===== src/rtl/serial_add_pkg.sv =====
// Shared types and defaults for the bit-serial adder sequencer.
package serial_add_pkg;
   localparam int DEFAULT_WIDTH = 8;

   typedef enum logic [1:0] {
      IDLE = 2'b00,
      RUN  = 2'b01,
      DONE = 2'b10
   } state_e;
endpackage


===== src/rtl/half_add.sv =====
// One-bit half adder cell.
module half_add (
   input  logic a,
   input  logic b,
   output logic s,
   output logic c
);
   assign s = a ^ b;
   assign c = a & b;
endmodule


===== src/rtl/serial_add_seq_bit_full_add.sv =====
// Combinational one-bit full adder: two half adders chained, carries ORed.
module bit_full_add (
   input  logic a,
   input  logic b,
   input  logic cin,
   output logic s,
   output logic cout
);
   logic s0, c0, c1;

   half_add u_ha0 (.a(a),  .b(b),   .s(s0), .c(c0));
   half_add u_ha1 (.a(s0), .b(cin), .s(s),  .c(c1));

   assign cout = c0 | c1;
endmodule


===== src/rtl/serial_add_seq.sv =====
// Bit-serial adder: accepts A/B, adds LSB-first one bit per cycle, then holds
// the result under a valid/ready handshake.
module serial_add_seq
   import serial_add_pkg::*;
#(
   parameter int WIDTH = DEFAULT_WIDTH
) (
   input  logic             clk,
   input  logic             rst,
   input  logic             in_valid,
   output logic             in_ready,
   input  logic [WIDTH-1:0] a,
   input  logic [WIDTH-1:0] b,
   output logic             out_valid,
   input  logic             out_ready,
   output logic [WIDTH-1:0] sum,
   output logic             cout,
   output logic             busy
);
   localparam int CW = $clog2(WIDTH);
   localparam logic [CW-1:0] LAST = CW'(WIDTH - 1);

   state_e          state;
   logic [WIDTH-1:0] a_sr, b_sr, sum_sr, sum_q;
   logic            carry, cout_q;
   logic [CW-1:0]   cnt;
   logic            bit_s, bit_c;

   bit_full_add u_fa (
      .a   (a_sr[0]),
      .b   (b_sr[0]),
      .cin (carry),
      .s   (bit_s),
      .cout(bit_c)
   );

   // Handshake outputs are pure functions of state.
   assign in_ready  = (state == IDLE);
   assign out_valid = (state == DONE);
   assign busy      = (state != IDLE);
   assign sum       = sum_q;
   assign cout      = cout_q;

   always_ff @(posedge clk) begin
      if (rst) begin
         state  <= IDLE;
         a_sr   <= '0;
         b_sr   <= '0;
         sum_sr <= '0;
         sum_q  <= '0;
         carry  <= 1'b0;
         cout_q <= 1'b0;
         cnt    <= '0;
      end else begin
         case (state)
            IDLE: begin
               if (in_valid) begin
                  a_sr   <= a;
                  b_sr   <= b;
                  sum_sr <= '0;
                  carry  <= 1'b0;
                  cnt    <= '0;
                  state  <= RUN;
               end
            end
            RUN: begin
               a_sr   <= a_sr >> 1;
               b_sr   <= b_sr >> 1;
               sum_sr <= {bit_s, sum_sr[WIDTH-1:1]};
               carry  <= bit_c;
               cnt    <= cnt + CW'(1);
               // Result register is separate so sum stays put between operations.
               if (cnt == LAST) begin
                  sum_q  <= {bit_s, sum_sr[WIDTH-1:1]};
                  cout_q <= bit_c;
                  state  <= DONE;
               end
            end
            DONE: begin
               if (out_ready) state <= IDLE;
            end
            default: state <= IDLE;
         endcase
      end
   end
endmodule

===== config.mk =====
export PLATFORM = ihp-sg13g2
export DESIGN_NAME = serial_add_seq
export DESIGN_NICKNAME = d
export VERILOG_FILES = /design/src/rtl/serial_add_pkg.sv /design/src/rtl/half_add.sv /design/src/rtl/serial_add_seq_bit_full_add.sv /design/src/rtl/serial_add_seq.sv
export SDC_FILE = /design/constraint.sdc
export NUM_CORES = 1
export LEC_CHECK = 0
export ABC_AREA = 1
export BUFFER_PORTS_ARGS = -buffer_cell sg13g2_buf_2
export CAP_MARGIN = 10
export CORE_MARGIN = 20
export CORE_UTILIZATION = 60
export CTS_CLUSTER_SIZE = 5
export DETAILED_ROUTE_END_ITERATION = 7
export HOLD_SLACK_MARGIN = 0.06
export PLACE_DENSITY_LB_ADDON = 0.1
export SLEW_MARGIN = 30
export SYNTH_ARGS = -nofsm -noshare
export SYNTH_HDL_FRONTEND = slang
export SYNTH_HIERARCHICAL = 1
export SYNTH_SLANG_ARGS = --single-unit

===== constraint.sdc =====
create_clock -name clk -period 1.7 [get_ports clk]
set_input_delay 0.17 -clock clk [delete_from_list [all_inputs] [get_ports clk]]
set_output_delay 0.17 -clock clk [all_outputs]
set_load 0.1 [all_outputs]

==> flow_summary.yaml, run 1 <==
outcome:
  outcome: "finished, final reports clean"
floorplanning:
  io_pins: 32
  start_util: 0.650
  dieWidth_um: 118
  die_y_um: 118
  coreArea_sq_um: 5550
  rows: 19
  dieArea_sq_um: 13800
  taps: 0
synthesis:
  synth.avg_cell_area_sq_um: 14.4
  ys_seq_area_frac: 0.516
  synthFlopType: "dfrbpq_1"
  synthCells: 251
  synth_area_sq_um: 3610
  ys_ff_latch: 38
  yosysWarnings: 6
  synth_cell_types: 17
sta:
  fin_crit_sh: 0.666
  fanout_violations: 0
  setup_viol: 0
  hold_viol_final: 0
  slew_violations: 0
  slew_headroom: 0.911
  tightestPinTransition_ns: 0.222
  fin_worst_skew_ns: 0.00276
  min_period_ns: 1.13
  rsz0062_at_grt: "false"
  fmax_mhz: 884
  tns_ns: 0
setup_path:
  crit_top_cell: "buf_1"
  r2r_start: "state[0]$_SDFFE_PP0P_"
  crit_cells: 6
  start_kind: "register"
  cp_slowest_cell: "dfrbpq_1"
  rr_endpoint: "a_sr[3]$_SDFFE_PP0P_"
  path_cells: "o21ai_1, buf_1, buf_1, nand2b_1, nand2_1, nor2_1"
  cp_top_family: "buffers and inverters"
  ff2ff_setup_slack_ns: 0.57
  path_class: "reg2reg"
  crit_end: "a_sr[3]$_SDFFE_PP0P_"
  critPathCaptureType: "register"
  crit_start: "state[0]$_SDFFE_PP0P_"
  critPathMaxStageDelay_ns: 0.23
  crit_fanout: 8
  crit_required_ns: 1.81
  reg2reg_depth: 6
  worstPathArrival_ns: 1.24
  cp_num_buf_inv: 2
power:
  power.switching_uw: 311
  power.internal_mw: 1.53
  power_mw: 1.84
  leakagePower_nw: 94.7
  power.density_nw_per_um2: 426
  vdd_drop_max_uv: 3380
  p_seq_frac: 0.689
  power.share.switching: 0.169
  clockPowerShare: 0.213
  p_comb_frac: 0.097
clock_network:
  insertion_delay_ns: 0.22
  post-cts-setup-buffers: 0
  hold_buffers: 0
  clockBufferDepth: 2
  h-tree-depth: 3
  cts-root-buf: "buf_4"
  clk_pin_slew_ns: 0.04
  cts_tree: "built"
  cts_num_sinks: 38
  cts_resized: 0
  numCtsBuffers: 9
route:
  wl_per_cell_um: 17.8
  wirelength_um: 5980
  drt-vias-per-instance: 4.83
  route.detailed.drc: 0
  drt_iter0_markers: 66
  vias: 1618
  antenna_left: 0
  dr.pass1.iters: 4
grt:
  grt_pass1_wl_um: 9730
  antenna_found_initial: 0
  grt_use_total: 0.0636
  overflow: 0
  grt_max_degree: 9
  grt_pass1_vias: 1666
layout:
  seqCellArea_sq_um: 1860
  fill_cells: 263
  nets: 355
  drive_gt1_frac: 0.137
  syn_to_final_growth_pct: 19.8
  antenna_cells: 0
  multi_input_area_sq_um: 1510
place:
  dpl.hpwl_um: 4580
  port_buffers: 31
  gp_congestion: 0.512
min_path:
  hp-class: "in2reg"
job:
  cap_violations: 0
[state kept, by name, indices dropped and copies added, names as in the netlist]
register,cells
a_sr,8
b_sr,8
carry,1
cnt,3
cout,1
state,2
sum,8
sum_sr,7
[cells in the mapped netlist, types with 3 or more instances]
cell type | number | share of area
nor2_1 | 20 | 0.040
inv_2 | 3 | 0.0060
dfrbpq_1 | 38 | 0.52
buf_1 | 6 | 0.012
nor2b_1 | 38 | 0.096
nand3_1 | 11 | 0.028
inv_1 | 18 | 0.027
nand2b_1 | 24 | 0.060
a21oi_1 | 15 | 0.038
o21ai_1 | 3 | 0.0075
buf_2 | 6 | 0.015
nor3_1 | 14 | 0.035
nand2_1 | 49 | 0.099
[routing by layer]
metal | share of wire | track usage | wire [um]
Metal5 | 0 | 0 | 0
Metal4 | 0.016 | 0 | 98
Metal3 | 0.39 | 0.0951 | 2320
Metal2 | 0.59 | 0.168 | 3550
[worst min-delay path by stage]
stage	cells after the start	startpoint	slack (ns)	endpoint
2_1_floorplan	1	rst	0.22	sum_sr[1]$_SDFFE_PP0P_
3_3_place_gp	2	sum_sr[1]$_SDFFE_PP0P_	0.29	sum_sr[1]$_SDFFE_PP0P_
3_5_place_dp	2	b_sr[7]$_SDFFE_PP0P_	0.30	b_sr[7]$_SDFFE_PP0P_
4_1_cts	2	rst	0.12	sum_sr[1]$_SDFFE_PP0P_
5_1_grt	3	b[7]	0.11	b_sr[7]$_SDFFE_PP0P_
6_report	2	rst	0.13	sum_sr[1]$_SDFFE_PP0P_
[area by class of cell]
class                   instances  share of cell area
multi-input cells             178               0.349
clock buffers                   9              0.0303
repair buffers                 49              0.0954
flip-flops and latches         38               0.431
tie cells                      38              0.0639
inverters                      21              0.0277
clock inverters                 2             0.00252
[cell usage in the layout, fill, tap and decap left out]
cell type | synthesis | routed
nor2_1 | 20 | 19
nand2b_1 | 24 | 24
buf_4 | 1 | 9
nand3_1 | 11 | 11
dfrbpq_1 | 38 | 38
xor2_1 | 2 | 2
tiehi | 1 | 38
nor3_1 | 14 | 14
nor2b_1 | 38 | 38
inv_1 | 18 | 20
buf_2 | 6 | 31
nand2_2 | 2 | 2
a21oi_1 | 15 | 15
buf_1 | 6 | 18
nor2_2 | 0 | 1
inv_2 | 3 | 3
nand2_1 | 49 | 49
o21ai_1 | 3 | 3
[kinds of logic (layout without fill, tap and decap cells)]
| group | Yosys count | after routing | share of synthesized area |
|---|---|---|---|
| simple gates | 158 | 158 | 0.364 |
| compound gates | 18 | 18 | 0.0453 |
| buf+inv | 34 | 81 | 0.0644 |
| flops | 38 | 38 | 0.516 |
| xor+xnor | 2 | 2 | 0.00805 |
| other cells | 1 | 38 | 0.00201 |
[metrics by stage]
stage,setup slack (ns),cells,instance area (sq um),hold slack [ns],util
2_1_floorplan,0.452,288,3880,0.223,-
3_3_place_gp,0.609,324,4180,0.289,0.753
3_5_place_dp,0.555,324,4180,0.297,0.753
4_1_cts,0.555,335,4320,0.120,0.778
5_1_grt,0.452,335,4320,0.113,0.778
6_report,0.568,335,4320,0.130,0.778
[power by group through the flow]
stage / clock (mW) / sequential, mW / combinational, mW
after CTS: 0.402 / 1.27 / 0.178
after global placement: 0 / 1.28 / 0.172
final: 0.393 / 1.27 / 0.179
after floorplan: 0 / 1.28 / 0.135
after global routing: 0.429 / 1.27 / 0.201
after detailed placement: 0 / 1.28 / 0.177
No activity file was read; power rests on OpenSTA's default activity.
==> run 2, diff against run 1 <==
Settings changed: CORE_UTILIZATION 60 to 57.
Clock period 1.7 ns to 1.1 ns, I/O delays scaled along.
==> run 2 against run 1 <==
Net effect: wire length down 6.3%; critical endpoint is now sum_sr[6]$_SDFFE_PP0P_; final cell count up 0.90%; die area up 3.5%; sequential power up 54%; highest routed layer unchanged; sequential cell count unchanged.
==> flow_summary.yaml, run 2 (synthesis gave the netlist of run 1 again) <==
outcome:
  outcome: "finished, final reports clean"
floorplanning:
  io_pins: 32
  die_y_um: 120
  start_util: 0.602
  dieWidth_um: 120
  rows: 20
  taps: 0
  dieArea_sq_um: 14300
  coreArea_sq_um: 5990
clock_network:
  cts_tree: "built"
  clk_pin_slew_ns: 0.04
  post-cts-setup-buffers: 0
  insertion_delay_ns: 0.23
  cts_num_sinks: 38
  numCtsBuffers: 9
  h-tree-depth: 3
  clockBufferDepth: 2
  cts_resized: 0
  cts-root-buf: "buf_4"
  hold_buffers: 0
sta:
  tightestPinTransition_ns: 0.218
  slew_headroom: 0.913
  fmax_mhz: 1030
  slew_violations: 0
  whs_ns: 0.0836
  rsz0062_at_grt: "false"
  fanout_violations: 0
  setup_viol: 0
  fin_crit_sh: 0.886
  hold_viol_final: 0
  fin_worst_skew_ns: 0.00288
  min_period_ns: 0.974
route:
  wirelength_um: 5600
  drt_iter0_markers: 41
  antenna_left: 0
  vias: 1598
  dr.pass1.iters: 4
  wl_per_cell_um: 16.6
  drt-vias-per-instance: 4.73
  route.detailed.drc: 0
layout:
  final_common_cell: "nand2_1"
  drive_gt1_frac: 0.154
  fin_cells: 338
  nets: 358
  syn_to_final_growth_pct: 21.3
  layout_common_cells: "49 x nand2_1, 38 x nor2b_1, 38 x dfrbpq_1, 38 x tiehi, 34 x buf_2"
  antenna_cells: 0
grt:
  antenna_found_initial: 0
  grt_pass1_wl_um: 9490
  grt_max_degree: 9
  grt_pass1_vias: 1669
  grt_use_total: 0.0607
  overflow: 0
setup_path:
  crit_fanout: 8
  path_class: "reg2reg"
  crit_required_ns: 1.20
  start_kind: "register"
  critPathCaptureType: "register"
  worstPathArrival_ns: 1.07
place:
  dp.cells: 327
  gp_congestion: 0.508
  dpl.hpwl_um: 4320
  port_buffers: 31
power:
  vdd_drop_max_uv: 9450
  power.density_nw_per_um2: 654
  leakagePower_nw: 115
  power_mw: 2.86
min_path:
  hp-class: "in2reg"
job:
  cap_violations: 0
[run 2: cell type report]
type	count	area, sq um
sequential	38	1860
fill	320	1610
multi-input combinational	178	1510
timing repair buffer	52	463
tie	38	276
clock buffer	9	131
inverter	21	120
clock inverter	2	10.9
[run 2: final timing paths]
path,start,to,slack [ns],cells past startpoint
setup / recovery,state[0]$_SDFFE_PP0P_,sum_sr[6]$_SDFFE_PP0P_,0.13,5
hold / removal,out_ready,state[1]$_SDFFE_PP0P_,0.08,3
setup reg to reg,state[0]$_SDFFE_PP0P_,sum_sr[6]$_SDFFE_PP0P_,0.13,5
hold reg to reg,sum_sr[1]$_SDFFE_PP0P_,sum_sr[1]$_SDFFE_PP0P_,0.31,2
[run 2: power by group]
part	total [mW]	switching, mW	internal, mW
clock network	0.614	0.310	0.305
logic	0.286	0.159	0.127
registers	1.96	0.0206	1.94
total	2.86	0.489	2.37
[run 2: metrics by stage]
| step | area (sq um) | TNS [ns] | utilization | setup WS, ns |
|---|---|---|---|---|
| after floorplan | 3880 | -0.0967 | - | -0.0967 |
| after global placement | 4230 | 0 | 0.707 | 0.151 |
| after detailed placement | 4230 | 0 | 0.707 | 0.142 |
| after CTS | 4370 | 0 | 0.730 | 0.127 |
| after global routing | 4370 | 0 | 0.730 | 0.0235 |
| final | 4370 | 0 | 0.730 | 0.126 |
[run 2: per-layer routing]
metal,global-route usage,vias up,wire (um)
Metal1,-,937,-
Metal2,0.154,644,3070
Metal3,0.0962,17,2470
Metal4,0,0,67
Metal5,0,-,0
[run 2: worst max-delay path: stages, from the launching register on]
cell      delay, ns
dfrbpq_1       0.23
o21ai_1        0.14
buf_2          0.15
buf_1          0.16
nand2_1        0.07
a21oi_1        0.09
==> run 3, diff against run 2 <==
==> constraint.sdc (replaced) <==
create_clock -name clk -period 1.1 [get_ports clk]
set_input_delay 0.22 -clock clk [delete_from_list [all_inputs] [get_ports clk]]
set_output_delay 0.22 -clock clk [all_outputs]
set_load 0.1 [all_outputs]
==> run 3 against run 2 <==
Net effect: worst setup slack got worse by 0.063 ns; sequential power barely moved; clock power fell by 3.9%; critical path type is now reg2out; largest cell class unchanged; highest routed layer unchanged.
==> flow_summary.yaml, run 3 (synthesis gave the netlist of run 1 again) <==
outcome:
  outcome: "finished, final reports clean"
power:
  leakagePower_nw: 119
  vdd_drop_max_uv: 4540
  power.density_nw_per_um2: 643
  power_mw: 2.85
clock_network:
  clk_pin_slew_ns: 0.04
  numCtsBuffers: 9
  cts_tree: "built"
  hold_buffers: 0
  insertion_delay_ns: 0.22
  post-cts-setup-buffers: 0
  h-tree-depth: 3
  cts-root-buf: "buf_4"
  clockBufferDepth: 2
  cts_resized: 0
  cts_num_sinks: 38
sta:
  slew_violations: 0
  rsz0062_at_grt: "false"
  setup_viol: 0
  fin_worst_skew_ns: 0.00453
  fin_crit_sh: 0.943
  tightestPinTransition_ns: 0.216
  whs_ns: 0.147
  slew_headroom: 0.914
  hold_viol_final: 0
  fmax_mhz: 964
  fanout_violations: 0
  tns_ns: 0
  min_period_ns: 1.04
route:
  dr.pass1.iters: 4
  drt_iter0_markers: 72
  route.detailed.drc: 0
  wirelength_um: 5780
  wl_per_cell_um: 17.0
  antenna_left: 0
  vias: 1610
  metal3_length_um: 2340
  metal4WireLength_um: 118
  wl_metal2_um: 3320
  drt-vias-per-instance: 4.74
place:
  port_buffers: 31
  dpl_cell_area_sq_um: 4270
  gp_congestion: 0.515
  dpl.hpwl_um: 4580
layout:
  utilization: 0.739
  drive_gt1_frac: 0.162
  nets: 360
  fill_cells: 289
  layout_common_cells: "48 x nand2_1, 38 x nor2b_1, 38 x dfrbpq_1, 38 x tiehi, 31 x buf_2"
  antenna_cells: 0
  seqCellArea_sq_um: 1860
  multi_input_area_sq_um: 1520
  final_common_cell: "nand2_1"
  syn_to_final_growth_pct: 22.7
  fin_area_sq_um: 4430
setup_path:
  start_kind: "register"
  crit_required_ns: 0.88
  crit_fanout: 3
  critPathCaptureType: "output pin"
  path_class: "reg2out"
  worstPathArrival_ns: 0.82
job:
  cap_violations: 0
floorplanning:
  dieArea_sq_um: 14300
  coreArea_sq_um: 5990
  die_y_um: 120
  io_pins: 32
  rows: 20
  taps: 0
  dieWidth_um: 120
  start_util: 0.602
grt:
  grt_pass1_wl_um: 9550
  gr-usage-metal4: 0
  overflow: 0
  busiest_layer: "Metal2"
  antenna_found_initial: 0
  grtUsagemetal3: 0.0891
  grt_max_degree: 9
  grt_use_total: 0.0612
  grt_use_metal2: 0.166
  grt_pass1_vias: 1690
min_path:
  hp-class: "in2reg"
[run 3: area by class of cell]
class | count | area share
timing repair buffer | 54 | 0.115
sequential | 38 | 0.421
tie | 38 | 0.0623
inverter | 21 | 0.0275
clock inverter | 2 | 0.00246
clock buffer | 9 | 0.0295
multi-input combinational | 178 | 0.342
[run 3: critical path: stages (launching register included)]
cell	delay, ns
dfrbpq_1	0.22
inv_1	0.09
nor2_2	0.07
buf_2	0.22
[run 3: metrics by stage]
stage | setup WS [ns] | std cells
floorplan | -0.0657 | 288
global placement | 0.0957 | 329
detailed placement | 0.0535 | 329
CTS | 0.0187 | 340
global route | 0.00149 | 340
finish | 0.0624 | 340
[run 3: routing by layer]
layer,share of wire,vias to the layer above
Metal5,0,-
Metal2,0.57,643
Metal1,-,944
Metal3,0.40,23
Metal4,0.020,0
[run 3: path summary, 6_finish.rpt]
check                                 to              startpoint  slack (ns)  cells after the start
setup / recovery               out_valid   state[1]$_SDFFE_PP0P_        0.06                      3
hold / removal    sum_sr[2]$_SDFFE_PP0P_                     rst        0.15                      2
setup reg to reg    b_sr[0]$_SDFFE_PP0P_   state[0]$_SDFFE_PP0P_        0.12                      6
hold reg to reg   sum_sr[1]$_SDFFE_PP0P_  sum_sr[1]$_SDFFE_PP0P_        0.30                      2
[run 3: report_power, final]
part / internal, mW / total [mW] / switching (mW)
clock: 0.304 / 0.590 / 0.286
combinational: 0.136 / 0.296 / 0.159
sequential: 1.94 / 1.96 / 0.0207
total: 2.38 / 2.85 / 0.466
